$ cat src/rtl/uart_rx_oversample_if.sv
// uart_rx_oversample_if: line/tick inputs and received-word outputs of the
// oversampling UART receiver. The receiver attaches through the slave
// modport. The line driver and word consumer attach through the master modport.
interface uart_rx_oversample_if #(
  parameter int unsigned DATA_BITS = 8
);
  logic                 i_stick;
  logic                 i_rx;
  logic [DATA_BITS-1:0] o_data;
  logic                 o_valid;
  logic                 o_frame_err;
  logic                 o_parity_err;
  logic                 o_busy;

  modport master (
    output i_stick, i_rx,
    input  o_data, o_valid, o_frame_err, o_parity_err, o_busy
  );

  modport slave (
    input  i_stick, i_rx,
    output o_data, o_valid, o_frame_err, o_parity_err, o_busy
  );
endinterface

$ cat src/rtl/uart_rx_oversample.sv
// uart_rx_oversample: 16x/8x oversampling UART receiver. It finds the start
// bit, samples each bit at its midpoint, and emits one word per frame with
// valid / frame-error / parity-error pulses.
// Optional parity bit: define UART_RX_PARITY_EN.
// The DATA_BITS parameter of the connected interface must match DATA_BITS here.
module uart_rx_oversample #(
  parameter int unsigned DATA_BITS  = 8,
  parameter int unsigned OVERSAMPLE = 16,
  parameter bit          PARITY_ODD = 1'b0
) (
  input logic                 i_clk,
  input logic                 i_rst_n,
  uart_rx_oversample_if.slave bus
);

  localparam int unsigned TW = $clog2(OVERSAMPLE);
  localparam int unsigned BW = $clog2(DATA_BITS);
  localparam logic [TW-1:0] TC_MID  = TW'(OVERSAMPLE / 2 - 1);
  localparam logic [TW-1:0] TC_END  = '1;
  localparam logic [BW-1:0] BC_LAST = BW'(DATA_BITS - 1);

`ifdef UART_RX_PARITY_EN
  typedef enum logic [2:0] {S_IDLE, S_START, S_DATA, S_PARITY, S_STOP} state_t;
`else
  typedef enum logic [2:0] {S_IDLE, S_START, S_DATA, S_STOP} state_t;
`endif

  state_t               r_state, w_state_nxt;
  logic                 r_rx_meta, r_rx_s;
  logic [TW-1:0]        r_tcnt;
  logic [BW-1:0]        r_bcnt;
  logic [DATA_BITS-1:0] r_shift;
  logic [DATA_BITS-1:0] r_data;
  logic                 r_valid, r_frame_err;
  logic                 r_rearm;
  logic                 w_tick_mid, w_tick_end;
  logic                 w_tcnt_clr, w_shift_en, w_par_chk, w_stop_smp;
  logic                 w_par_bad;

  assign w_tick_mid = bus.i_stick && (r_tcnt == TC_MID);
  assign w_tick_end = bus.i_stick && (r_tcnt == TC_END);

  // Two-flop synchronizer for the asynchronous serial line.
  always_ff @(posedge i_clk or negedge i_rst_n) begin
    if (!i_rst_n) begin
      r_rx_meta <= 1'b1;
      r_rx_s    <= 1'b1;
    end else begin
      r_rx_meta <= bus.i_rx;
      r_rx_s    <= r_rx_meta;
    end
  end

  // FSM state register.
  always_ff @(posedge i_clk or negedge i_rst_n) begin
    if (!i_rst_n) r_state <= S_IDLE;
    else          r_state <= w_state_nxt;
  end

  // Next-state logic and per-state datapath strobes.
  always_comb begin
    w_state_nxt = r_state;
    w_tcnt_clr  = 1'b0;
    w_shift_en  = 1'b0;
    w_par_chk   = 1'b0;
    w_stop_smp  = 1'b0;
    case (r_state)
      S_IDLE: begin
        if (!r_rx_s && !r_rearm) begin
          w_tcnt_clr  = 1'b1;
          w_state_nxt = S_START;
        end
      end
      S_START: begin
        if (w_tick_mid) begin
          if (!r_rx_s) begin
            w_tcnt_clr  = 1'b1;
            w_state_nxt = S_DATA;
          end else begin
            w_state_nxt = S_IDLE;
          end
        end
      end
      S_DATA: begin
        if (w_tick_end) begin
          w_shift_en = 1'b1;
`ifdef UART_RX_PARITY_EN
          if (r_bcnt == BC_LAST) w_state_nxt = S_PARITY;
`else
          if (r_bcnt == BC_LAST) w_state_nxt = S_STOP;
`endif
        end
      end
`ifdef UART_RX_PARITY_EN
      S_PARITY: begin
        if (w_tick_end) begin
          w_par_chk   = 1'b1;
          w_state_nxt = S_STOP;
        end
      end
`endif
      S_STOP: begin
        if (w_tick_end) begin
          w_stop_smp  = 1'b1;
          w_state_nxt = S_IDLE;
        end
      end
      default: w_state_nxt = S_IDLE;
    endcase
  end

  // Tick/bit counters, shift register, word register and result pulses.
  always_ff @(posedge i_clk or negedge i_rst_n) begin
    if (!i_rst_n) begin
      r_tcnt      <= '0;
      r_bcnt      <= '0;
      r_shift     <= '0;
      r_data      <= '0;
      r_valid     <= 1'b0;
      r_frame_err <= 1'b0;
      r_rearm     <= 1'b0;
    end else begin
      r_valid     <= 1'b0;
      r_frame_err <= 1'b0;
      if (w_tcnt_clr) begin
        r_tcnt <= '0;
        r_bcnt <= '0;
      end else begin
        if (bus.i_stick) r_tcnt <= r_tcnt + 1'b1;
        if (w_shift_en)  r_bcnt <= r_bcnt + 1'b1;
      end
      if (w_shift_en) r_shift <= {r_rx_s, r_shift[DATA_BITS-1:1]};
      if (w_stop_smp) begin
        r_data      <= r_shift;
        r_valid     <= r_rx_s & ~w_par_bad;
        r_frame_err <= ~r_rx_s;
        // A low stop bit (e.g. a break) blocks the next start until the line returns high.
        r_rearm     <= ~r_rx_s;
      end else if (r_state == S_IDLE && r_rx_s) begin
        r_rearm <= 1'b0;
      end
    end
  end

`ifdef UART_RX_PARITY_EN
  logic r_par_bad, r_parity_err;

  // Parity verdict is latched at the parity sample and reported with the stop sample.
  always_ff @(posedge i_clk or negedge i_rst_n) begin
    if (!i_rst_n) begin
      r_par_bad    <= 1'b0;
      r_parity_err <= 1'b0;
    end else begin
      r_parity_err <= 1'b0;
      if (w_tcnt_clr)     r_par_bad <= 1'b0;
      else if (w_par_chk) r_par_bad <= r_rx_s ^ (^r_shift) ^ PARITY_ODD;
      if (w_stop_smp)     r_parity_err <= r_par_bad;
    end
  end

  assign w_par_bad        = r_par_bad;
  assign bus.o_parity_err = r_parity_err;
`else
  logic w_unused_parity;
  assign w_unused_parity  = PARITY_ODD ^ w_par_chk;
  assign w_par_bad        = 1'b0;
  assign bus.o_parity_err = 1'b0;
`endif

  assign bus.o_data      = r_data;
  assign bus.o_valid     = r_valid;
  assign bus.o_frame_err = r_frame_err;
  assign bus.o_busy      = (r_state != S_IDLE);

endmodule

$ cat src/flat_wrapper.sv
// flat-port wrapper written by rule: the top's interface ports become plain ports
module uart_rx_oversample_flat 
#(
  parameter int unsigned DATA_BITS  = 8,
  parameter int unsigned OVERSAMPLE = 16,
  parameter bit          PARITY_ODD = 1'b0
)
  (i_clk, i_rst_n, bus_i_stick, bus_i_rx, bus_o_data, bus_o_valid, bus_o_frame_err, bus_o_parity_err, bus_o_busy);
  uart_rx_oversample_if #(.DATA_BITS(DATA_BITS)) bus_i ();
  input logic i_clk;
  input logic i_rst_n;
  input wire logic [$bits(bus_i.i_stick)-1:0] bus_i_stick;
  input wire logic [$bits(bus_i.i_rx)-1:0] bus_i_rx;
  output wire logic [$bits(bus_i.o_data)-1:0] bus_o_data;
  output wire logic [$bits(bus_i.o_valid)-1:0] bus_o_valid;
  output wire logic [$bits(bus_i.o_frame_err)-1:0] bus_o_frame_err;
  output wire logic [$bits(bus_i.o_parity_err)-1:0] bus_o_parity_err;
  output wire logic [$bits(bus_i.o_busy)-1:0] bus_o_busy;
  assign bus_i.i_stick = bus_i_stick;
  assign bus_i.i_rx = bus_i_rx;
  assign bus_o_data = bus_i.o_data;
  assign bus_o_valid = bus_i.o_valid;
  assign bus_o_frame_err = bus_i.o_frame_err;
  assign bus_o_parity_err = bus_i.o_parity_err;
  assign bus_o_busy = bus_i.o_busy;
  uart_rx_oversample #(.DATA_BITS(DATA_BITS), .OVERSAMPLE(OVERSAMPLE), .PARITY_ODD(PARITY_ODD)) u_core (.i_clk(i_clk), .i_rst_n(i_rst_n), .bus(bus_i));
endmodule
$ cat config.mk
export PLATFORM = asap7
export DESIGN_NAME = uart_rx_oversample_flat
export DESIGN_NICKNAME = d
export VERILOG_FILES = /design/src/rtl/uart_rx_oversample_if.sv /design/src/rtl/uart_rx_oversample.sv /design/src/flat_wrapper.sv
export SDC_FILE = /design/constraint.sdc
export NUM_CORES = 1
export LEC_CHECK = 0
export ABC_AREA = 1
export BUFFER_PORTS_ARGS = -buffer_cell BUFx2_ASAP7_75t_R
export CAP_MARGIN = 25
export CORE_ASPECT_RATIO = 1.25
export CORE_MARGIN = 1
export CORE_UTILIZATION = 40
export CORNER = WC
export CTS_CLUSTER_SIZE = 20
export DETAILED_ROUTE_END_ITERATION = 7
export PLACE_DENSITY = 0.63
export SYNTH_ARGS = -nofsm -noshare
export SYNTH_HDL_FRONTEND = slang
export SYNTH_SLANG_ARGS = --single-unit
$ cat constraint.sdc
# times in ps, capacitances in fF
create_clock -name i_clk -period 670 [get_ports i_clk]
set_clock_uncertainty 20 [all_clocks]
set_input_delay 33.5 -clock i_clk [delete_from_list [all_inputs] [get_ports i_clk]]
set_output_delay 33.5 -clock i_clk [all_outputs]
set_load 0.5 [all_outputs]
==> results.json, run 1 <==
{
  "cts_repair_resize_count": 0,
  "crit_top_cell": "NOR2x2",
  "worst_setup_path_end_kind": "flip-flop",
  "slowest_stage": "DFFASRHQNx1",
  "grt_setup_unrepaired": "no",
  "core-area_sq_um": 56.5,
  "fillerInstances": 330,
  "finalCritPeriodShare_pct": 63.7,
  "status": "finished clean",
  "yosys.area_share.adder_pct": 0,
  "vdd_ir_drop_max_v": 0.00118,
  "worstHoldStart": "bus_i_rx",
  "timing.critical_path.from_type": "flip-flop",
  "drt_wl_total_um": 336,
  "worst_r2r_startpoint": "u_core.r_tcnt[0]",
  "detail_route.wl_per_cell_um": 1.20,
  "synth_area_leaders": "DFFASRHQNx1 49%, NAND2x1 7.6%, NOR2x1 6.5%",
  "worst_hold_path_type": "in2reg",
  "m2_length_um": 131,
  "die_extent_in_y_um": 10.5,
  "synth-seq-cells": 30,
  "detailed_place.area_sq_um": 26.7,
  "cts.htree.levels": 2,
  "cts-hold-fix-buffers": 9,
  "drive_above_1_share_pct": 24.4,
  "routed-via-count": 1410,
  "cp_max_fo": 19,
  "final_period_minus_worst_setup_slack_ps": 427,
  "setup_crit_path_kind": "reg2reg",
  "routed_wire_length_on_m4_um": 21,
  "worst_slew_margin_rel_pct": 41.8,
  "place.port_buffers": 14,
  "leakagePower_nw": 255,
  "rows": 31,
  "holdPathStages": 4,
  "cap_violations": 0,
  "critical_path.startpoint": "u_core.r_tcnt[0]",
  "drt_first_pass_iters": 3,
  "detailed_place_hpwl_um": 240,
  "yosysSeqAreaShare_pct": 49.4,
  "gp_congestion": 0.497,
  "cp.arrival_ps": 448,
  "final-setup-viol-count": 0,
  "synth_comb_area_leader": "simple AND/OR/NAND/NOR gates",
  "final_cell_area_sq_um": 28.1,
  "dieArea_sq_um": 92.0,
  "synth_instances": 161,
  "num-nets-final": 220,
  "crit_path_cell_trace": "NOR2x2 -> NAND3x2 -> INVx3 -> NAND2x2 -> NOR2x2 -> AOI21x1",
  "highest-signal-layer": "M5",
  "grt.total_usage_pct": 5.02,
  "antenna_cells": 0,
  "worst_r2r_endpoint": "u_core.r_rearm",
  "regToRegSetupSlack_ps": 243,
  "ioPinCount": 16,
  "f_max_mhz": 2340,
  "maximum_number_of_pins_on_one_net_before_global_route_repair": 29,
  "yosys.area.top_type": "DFFASRHQNx1",
  "cp.buffers_inverters": 1,
  "synth.yosys.warnings": 1,
  "clk_transition_reported_paths_ps": 44,
  "via_per_inst": 5.05,
  "first_pass_grt_wire_length_um": 586,
  "max_slew.worst_pin.slew_ps": 186,
  "min_to": "u_core.r_rx_meta",
  "finalSetupTns_ps": 0,
  "synth_cell_types": 24,
  "root_buffer": "BUFx2",
  "grt_pass1_vias": 1381,
  "tritoncts_num_sinks": 30,
  "initial_core_util_pct": 40.7,
  "crit_path_leading_delay_family": "simple AND/OR/NAND/NOR gates",
  "post_synth_instance_area_sq_um": 23.0,
  "placed_cells": 262,
  "tritoncts": "done",
  "instances_no_fill": 279,
  "slew_viol_final": 0,
  "dr.first_iter.drc_count": 21,
  "post_synth_and_or_nand_nor_area_fraction_pct": 26.8,
  "synth_top_cell_area_share_pct": 49.4,
  "fp.dieW_um": 8.78,
  "ff2ff_path_depth": 6,
  "synth_compound_area_share_pct": 14.7,
  "max-clock-path-buffers": 2,
  "worst_skew_late_latency_ps": 73,
  "timing.final.hold_violations": 0,
  "synth.avg_cell_area_sq_um": 0.143,
  "powerDensity_mw_per_mm2": 5270,
  "route.antenna.remaining_nets": 0,
  "cts_buffers": 5,
  "cp_data_required_time_ps": 691,
  "drt_drc_violations_left": 0,
  "cts_setup_buffers": 0,
  "timing.critical_path.slowest_cell_delay_ps": 129,
  "area_growth_syn_to_layout_pct": 22.2,
  "wl_m3_um": 173,
  "grt_overflow": 0,
  "yosys.area_share.xor_xnor_pct": 0
}
## worst register-to-register path, stage delays in order, from the launching register on
cell	delay, ps
DFFASRHQNx1	129
NOR2x2	47
NAND3x2	43
INVx3	21
NAND2x2	71
NOR2x2	42
AOI21x1	24
## where the power goes
part | leakage, nW | internal [W] | switching (W)
Sequential | 75.0 | 0.0000511 | 0.0000120
Combinational | 167 | 0.0000244 | 0.0000310
Clock | 13.2 | 0.0000158 | 0.0000137
## registers in the layout, summed over array words and instances (netlist names)
name	cells
u_core.r_rx_s	1
u_core.r_bcnt	3
u_core.bus.o_valid	1
u_core.r_shift	8
u_core.bus.o_frame_err	1
u_core.r_tcnt	4
u_core.r_rearm	1
u_core.r_rx_meta	1
u_core.bus.o_data	8
u_core.r_state	2
## per-layer routing
metal	vias up	GRT usage [%]
M7	-	0
M6	0	0
M5	0	2.09
M4	13	2.02
M3	47	10.3
M2	783	10.2
M1	567	-
## worst max-delay path by stage
stage | end | depth (start not counted)
floorplan | u_core.bus.o_data[7] | 7
global placement | u_core.r_rearm | 6
detailed placement | u_core.r_rearm | 6
CTS | u_core.r_rearm | 6
global route | u_core.r_rearm | 6
finish | u_core.r_rearm | 6
## cell usage in the layout, fill, tap and decap left out, drive strengths merged
cell,n
INV,33
BUF,31
DFFASRHQN,30
TIEHI,30
NAND2,22
NOR2,22
AO21,11
OAI21,8
OA21,6
AOI21,6
AND3,6
AND2,4
NAND3,3
NOR3,2
AOI211,1
OR4,1
TIELO,1
## kinds of logic (layout without fill, tap and decap cells)
group,count (synthesis),in the layout
simple gates,60,60
buf+inv,37,64
compound gates,32,32
flops,30,30
other cells,2,31
## through the flow
| step | util [%] | hold slack (ps) | total power, W | worst slack, ps |
|---|---|---|---|---|
| final | 49.8 | 11.8 | 0.000148 | 243 |
| after global routing | 49.8 | 6.99 | 0.000155 | 226 |
| after CTS | 49.8 | 9.72 | 0.000150 | 242 |
| after detailed placement | 47.2 | 20.4 | 0.000120 | 248 |
| after global placement | 47.2 | 20.4 | 0.000120 | 254 |
| after floorplan | - | -29.3 | 0.000111 | 272 |
## cell type report
cell class              instances  area (sq um)  area share, %
well taps                      62          1.81           6.43
inverters                      33          1.55           5.50
clock buffers                   8         0.816           2.90
multi-input cells              92          9.55           34.0
repair buffers                 23          1.68           5.96
flip-flops and latches         30          11.4           40.4
tie cells                      31          1.36           4.82
## cell usage after synthesis, drive strengths merged
cell type / count
INV: 33
DFFASRHQN: 30
NAND2: 22
NOR2: 22
AO21: 11
OAI21: 8
AND3: 6
AOI21: 6
OA21: 6
AND2: 4
BUF: 4
NAND3: 3
NOR3: 2
AOI211: 1
OR4: 1
TIEHI: 1
TIELO: 1
(Power assumes the default switching activity.)
==> run 2, diff against run 1 <==
--- a/config.mk
+++ b/config.mk
@@ -14,7 +14,7 @@
 export CORNER = WC
 export CTS_CLUSTER_SIZE = 20
 export DETAILED_ROUTE_END_ITERATION = 7
-export PLACE_DENSITY = 0.63
+export PLACE_DENSITY = 0.65
 export SYNTH_ARGS = -nofsm -noshare
 export SYNTH_HDL_FRONTEND = slang
 export SYNTH_SLANG_ARGS = --single-unit
==> constraint.sdc (replaced) <==
# times in ps, capacitances in fF
create_clock -name i_clk -period 344 [get_ports i_clk]
set_clock_uncertainty 20 [all_clocks]
set_input_delay 17.2 -clock i_clk [delete_from_list [all_inputs] [get_ports i_clk]]
set_output_delay 17.2 -clock i_clk [all_outputs]
set_load 0.5 [all_outputs]
==> run 2 against run 1 <==
  * Clock power increased by 99%
  * Power increased by 130%
  * Largest cell class unchanged
  * Global-route usage increased by 0.55 points
  * The run now ends with negative setup slack unresolved
  * Register-to-register slack got worse by 260 ps
  * Wire length increased by 11%
  * Sequential share of layout area decreased by 6.3 points
  * Utilization increased by 9.1 points
  * Critical endpoint is now u_core.bus.o_data[5]
  * Non-clock buffer count increased by 46
==> results.json, run 2 (synthesized netlist as in run 1, its figures left out) <==
{
  "worstSetupPathDepth": 8,
  "crit_path_leading_delay_family": "flip-flops",
  "num-nets-final": 266,
  "gp_congestion": 0.512,
  "worst_slack_ps": -21.5,
  "use_m4_pct": 1.97,
  "ioPinCount": 16,
  "leakagePower_nw": 372,
  "drt_first_pass_iters": 2,
  "cap_violations": 0,
  "finalSetupTns_ps": -404,
  "via_per_inst": 4.95,
  "core-area_sq_um": 56.5,
  "fp.dieW_um": 8.78,
  "grt_overflow": 0,
  "powerDensity_mw_per_mm2": 10100,
  "finalCritPeriodShare_pct": 106,
  "dpl_worst_slack_ps": -26.1,
  "clk_transition_reported_paths_ps": 46,
  "slew_viol_final": 0,
  "ff2ff_path_depth": 8,
  "cp_max_fo": 7,
  "final_period_minus_worst_setup_slack_ps": 366,
  "regToRegSetupSlack_ps": -22,
  "p_clk_share_pct": 17.5,
  "rows": 31,
  "dr.first_iter.drc_count": 9,
  "drt_drc_violations_left": 0,
  "grt.total_usage_pct": 5.57,
  "setup_crit_path_kind": "reg2reg",
  "crit_path_cell_trace": "BUFx3 -> NOR2x2 -> NAND3x2 -> INVx3 -> NAND2x2 -> BUFx6f -> NAND2x2 -> OA21x2",
  "portion_of_total_power_attributed_to_sequential_cells_pct": 34.5,
  "first_pass_grt_wire_length_um": 657,
  "routed-via-count": 1608,
  "cp_data_required_time_ps": 372,
  "antenna_cells": 0,
  "fillerInstances": 351,
  "grt_pass1_vias": 1548,
  "tritoncts_num_sinks": 30,
  "grt_setup_unrepaired": "yes",
  "worst_slew_margin_rel_pct": 52.2,
  "timing.final.hold_violations": 0,
  "place.port_buffers": 14,
  "layout_commonest_cell": "BUFx2",
  "sw_frac_of_total_pct": 37.4,
  "drive_above_1_share_pct": 43.3,
  "globalRoute.busiestLayer": "M3",
  "most-common-layout-cells": "47 x BUFx2, 30 x DFFASRHQNx1, 30 x TIEHIx1",
  "netSwitchingPower_w": 0.000126,
  "crit_top_cell": "NAND2x2",
  "cp.buffers_inverters": 3,
  "worst_setup_path_end_kind": "flip-flop",
  "cp.arrival_ps": 394,
  "detail_route.wl_per_cell_um": 1.15,
  "p_int_w": 0.000210,
  "final-setup-viol-count": 28,
  "cts_buffers": 5,
  "drt_wl_total_um": 374,
  "use_m3_pct": 12.8,
  "route.antenna.remaining_nets": 0,
  "tritoncts": "done",
  "groute.layer.m2.usage_pct": 10.4,
  "cts.htree.levels": 2,
  "maximum_number_of_pins_on_one_net_before_global_route_repair": 23,
  "worst_r2r_endpoint": "u_core.bus.o_data[5]",
  "max_slew.worst_pin.slew_ps": 153,
  "worst_hold_path_type": "in2async",
  "area_growth_syn_to_layout_pct": 44.7,
  "die_extent_in_y_um": 10.5,
  "max-clock-path-buffers": 2,
  "root_buffer": "BUFx2",
  "worst_r2r_startpoint": "u_core.r_tcnt[3]",
  "timing.critical_path.slowest_cell_delay_ps": 101,
  "detailed_place_hpwl_um": 274,
  "initial_core_util_pct": 40.7,
  "status": "complete, but fails checks",
  "worst_skew_late_latency_ps": 75,
  "vdd_ir_drop_max_v": 0.00216,
  "slowest_stage": "DFFASRHQNx1",
  "failed_checks": "negative setup slack",
  "p_comb_share_pct": 48.0,
  "timing.critical_path.from_type": "flip-flop",
  "finalCoreUtilization_pct": 58.9,
  "dieArea_sq_um": 92.0,
  "f_max_mhz": 2740
}
==> run 2: area by class of cell <==
type                    count  area [sq um]  area share, %
tie cells                  31          1.36           4.07
multi-input cells          92          10.4           31.2
repair buffers             69          5.96           17.9
well taps                  62          1.81           5.43
inverters                  33          1.57           4.73
clock buffers               8         0.816           2.45
flip-flops and latches     30          11.4           34.2
==> run 2: worst max-delay path by stage <==
| stage | slack [ps] | endpoint | startpoint |
|---|---|---|---|
| global placement | -29 | u_core.r_bcnt[0] | u_core.r_tcnt[0] |
| finish | -22 | u_core.bus.o_data[5] | u_core.r_tcnt[3] |
| floorplan | -52 | u_core.bus.o_data[7] | u_core.r_tcnt[0] |
| CTS | -27 | u_core.r_bcnt[1] | u_core.r_state[1] |
| detailed placement | -26 | u_core.r_bcnt[0] | u_core.r_tcnt[0] |
| global route | -36 | u_core.r_bcnt[1] | u_core.r_state[0] |
==> run 2: through the flow <==
step                hold slack [ps]  instance area (sq um)  std cells  total power (W)
floorplan                     -45.6                   24.3        190         0.000218
detailed placement             4.49                   29.3        294         0.000260
finish                         9.90                   33.3        325         0.000336
CTS                            9.88                   32.5        322         0.000334
global route                   9.10                   33.3        325         0.000351
global placement               4.04                   29.3        294         0.000260
==> run 2: routing by layer <==
| metal | vias to the layer above | routed length (um) |
|---|---|---|
| M5 | 0 | 10 |
| M3 | 39 | 209 |
| M7 | - | 0 |
| M2 | 901 | 135 |
| M4 | 10 | 20 |
| M6 | 0 | 0 |
| M1 | 658 | - |
==> run 2: worst min-delay path, stage by stage <==
cell and delay, ps:
BUFx2 19, BUFx2 22, BUFx2 23, BUFx2 27, BUFx2 44
==> run 2: power groups by stage <==
stage	Combinational [W]	Clock, W	Sequential, W
after CTS	0.000158	0.0000596	0.000116
after global routing	0.000171	0.0000625	0.000118
after detailed placement	0.000141	0	0.000119
after global placement	0.000141	0	0.000119
final	0.000161	0.0000588	0.000116
after floorplan	0.0000972	0	0.000121
==> run 2: what timing repair did <==
item | CTS | global route
resized for setup | 22 | 12
hold buffers | 11 | 0
endpoints found under the hold margin | 26 | 0
endpoints found under the setup margin | 28 | 29
setup buffers | 9 | 3
pin swaps | 17 | 4
==> run 3, diff against run 2 <==
--- a/config.mk
+++ b/config.mk
@@ -14,7 +14,9 @@
 export CORNER = WC
 export CTS_CLUSTER_SIZE = 20
 export DETAILED_ROUTE_END_ITERATION = 7
+export MAX_ROUTING_LAYER = M5
 export PLACE_DENSITY = 0.65
 export SYNTH_ARGS = -nofsm -noshare
 export SYNTH_HDL_FRONTEND = slang
 export SYNTH_SLANG_ARGS = --single-unit
+export TNS_END_PERCENT = 20
==> constraint.sdc (replaced) <==
# times in ps, capacitances in fF
create_clock -name i_clk -period 294 [get_ports i_clk]
set_clock_uncertainty 20 [all_clocks]
set_input_delay 14.7 -clock i_clk [delete_from_list [all_inputs] [get_ports i_clk]]
set_output_delay 14.7 -clock i_clk [all_outputs]
set_load 0.5 [all_outputs]
==> run 3 against run 2 <==
  * The run still ends with negative setup slack unresolved
  * First-iteration DRC count is 110% higher
  * Utilization decreased by 0.75 points
  * Design area is 1.3% lower
  * Global-route usage rose by 2.2 points
  * Die area unchanged
  * Fmax is 0.47% lower
  * Count of clock-buffer cells in the layout is the same
  * Clock power up 15%
  * Critical endpoint is now u_core.r_bcnt[1]
  * Largest cell class unchanged
  * Largest power group unchanged
==> results.json, run 3 (synthesized netlist as in run 1, its figures left out) <==
{
  "status": "complete, but fails checks",
  "failed_checks": "negative setup slack",
  "root_buffer": "BUFx2",
  "area_growth_syn_to_layout_pct": 42.8,
  "num-nets-final": 269,
  "maximum_number_of_pins_on_one_net_before_global_route_repair": 29,
  "die_extent_in_y_um": 10.5,
  "setup_crit_path_kind": "reg2reg",
  "p_int_w": 0.000244,
  "worst_slack_ps": -73.3,
  "detail_route.wl_per_cell_um": 1.22,
  "finalSetupTns_ps": -1666,
  "fillerInstances": 315,
  "drt_wl_total_um": 401,
  "timing.final.hold_violations": 0,
  "dr.first_iter.drc_count": 19,
  "grt_pass1_vias": 1617,
  "grt.total_usage_pct": 7.76,
  "cts_buffers": 5,
  "rows": 31,
  "core-area_sq_um": 56.5,
  "m2_length_um": 139,
  "layout_commonest_cell": "BUFx2",
  "final-setup-viol-count": 29,
  "tritoncts_num_sinks": 30,
  "p_clk_share_pct": 17.4,
  "powerDensity_mw_per_mm2": 11800,
  "routed_wire_length_on_m4_um": 26,
  "antenna_cells": 0,
  "max-clock-path-buffers": 2,
  "timing.critical_path.from_type": "flip-flop",
  "finalCritPeriodShare_pct": 125,
  "drt_first_pass_iters": 4,
  "max_slew.worst_pin.slew_ps": 189,
  "area_of_combinational_cells_with_multiple_inputs_sq_um": 9.90,
  "first_pass_grt_wire_length_um": 689,
  "netSwitchingPower_w": 0.000144,
  "sw_frac_of_total_pct": 37.0,
  "area.sequential_sq_um": 11.4,
  "cp.arrival_ps": 394,
  "clk_transition_reported_paths_ps": 45,
  "cp_max_fo": 7,
  "worst_slew_margin_rel_pct": 40.9,
  "worst_setup_path_end_kind": "flip-flop",
  "drt_drc_violations_left": 0,
  "worst_hold_path_type": "in2async",
  "dpl_worst_slack_ps": -79.0,
  "grt_setup_unrepaired": "yes",
  "slew_viol_final": 0,
  "place.port_buffers": 14,
  "most-common-layout-cells": "58 x BUFx2, 30 x DFFASRHQNx1, 30 x TIEHIx1",
  "gp_congestion": 0.544,
  "initial_core_util_pct": 40.7,
  "worst_skew_late_latency_ps": 75,
  "f_max_mhz": 2720,
  "dieArea_sq_um": 92.0,
  "grt_overflow": 0,
  "detailed_place_hpwl_um": 293,
  "vdd_ir_drop_max_v": 0.00285,
  "tritoncts": "done",
  "drive_above_1_share_pct": 39.8,
  "leakagePower_nw": 364,
  "via_per_inst": 4.90,
  "fin_worst_hold_slack_ps": 12.1,
  "cap_violations": 0,
  "p_comb_share_pct": 47.8,
  "ioPinCount": 16,
  "route.antenna.remaining_nets": 0,
  "wl_m3_um": 224,
  "routed-via-count": 1607,
  "highest-signal-layer": "M5",
  "fp.dieW_um": 8.78,
  "final_period_minus_worst_setup_slack_ps": 367,
  "portion_of_total_power_attributed_to_sequential_cells_pct": 34.8,
  "cts.htree.levels": 2,
  "cp_data_required_time_ps": 321
}
[run 3: worst paths after layout]
path	startpoint	endpoint	slack [ps]	cells after the start
max in group asynchronous	i_rst_n	u_core.r_shift[5]	138	6
max reg2reg	u_core.r_tcnt[3]	u_core.r_bcnt[1]	-73	6
min in group i_clk	bus_i_rx	u_core.r_rx_meta	17	5
min	i_rst_n	u_core.r_rx_meta	12	6
max	u_core.r_tcnt[3]	u_core.r_bcnt[1]	-73	6
min reg2reg	u_core.r_rx_meta	u_core.r_rx_s	47	1
[run 3: critical path: stages (launching register included)]
cell and delay, ps:
DFFASRHQNx1 115, BUFx3 42, AND2x4 30, AND2x4 28, AOI21x1 51, OAI21x1 33
NOR2x1 20
[run 3: power groups by stage]
| stage | combinational [W] | clock (W) | sequential (W) |
|---|---|---|---|
| 4_1_cts | 0.000183 | 0.0000693 | 0.000136 |
| 2_1_floorplan | 0.000112 | 0 | 0.000141 |
| 5_1_grt | 0.000195 | 0.0000722 | 0.000137 |
| 3_3_place_gp | 0.000166 | 0 | 0.000138 |
| 6_report | 0.000185 | 0.0000677 | 0.000135 |
| 3_5_place_dp | 0.000168 | 0 | 0.000139 |
[run 3: repair_timing]
item                                    in CTS  in global routing
hold buffers                                11                  0
resized for setup                           17                  0
pin swaps                                   10                  5
gates cloned                                 1                  0
endpoints found under the hold margin       32                  0
endpoints found under the setup margin      29                 29
setup buffers                                7                  3
[run 3: stage by stage]
step / utilization, % / instances / power [W] / area [sq um]
CTS: 57.7 / 325 / 0.000388 / 32.6
floorplan: - / 190 / 0.000253 / 24.3
finish: 58.2 / 328 / 0.000388 / 32.9
global placement: 52.4 / 298 / 0.000304 / 29.6
detailed placement: 52.4 / 298 / 0.000306 / 29.6
global route: 58.2 / 328 / 0.000404 / 32.9
[run 3: cell type report]
type / count / area share, %
Inverter: 33 / 4.70
Tie cell: 31 / 4.13
Sequential cell: 30 / 34.6
Tap cell: 62 / 5.50
Multi-Input combinational cell: 92 / 30.1
Timing Repair Buffer: 72 / 18.5
Clock buffer: 8 / 2.48
[run 3: layer usage]
metal | up-vias | global-route usage [%]
M1 | 665 | -
M2 | 893 | 11.1
M3 | 37 | 13.4
M4 | 12 | 2.15
M5 | 0 | 2.09
M6 | 0 | -
M7 | - | -
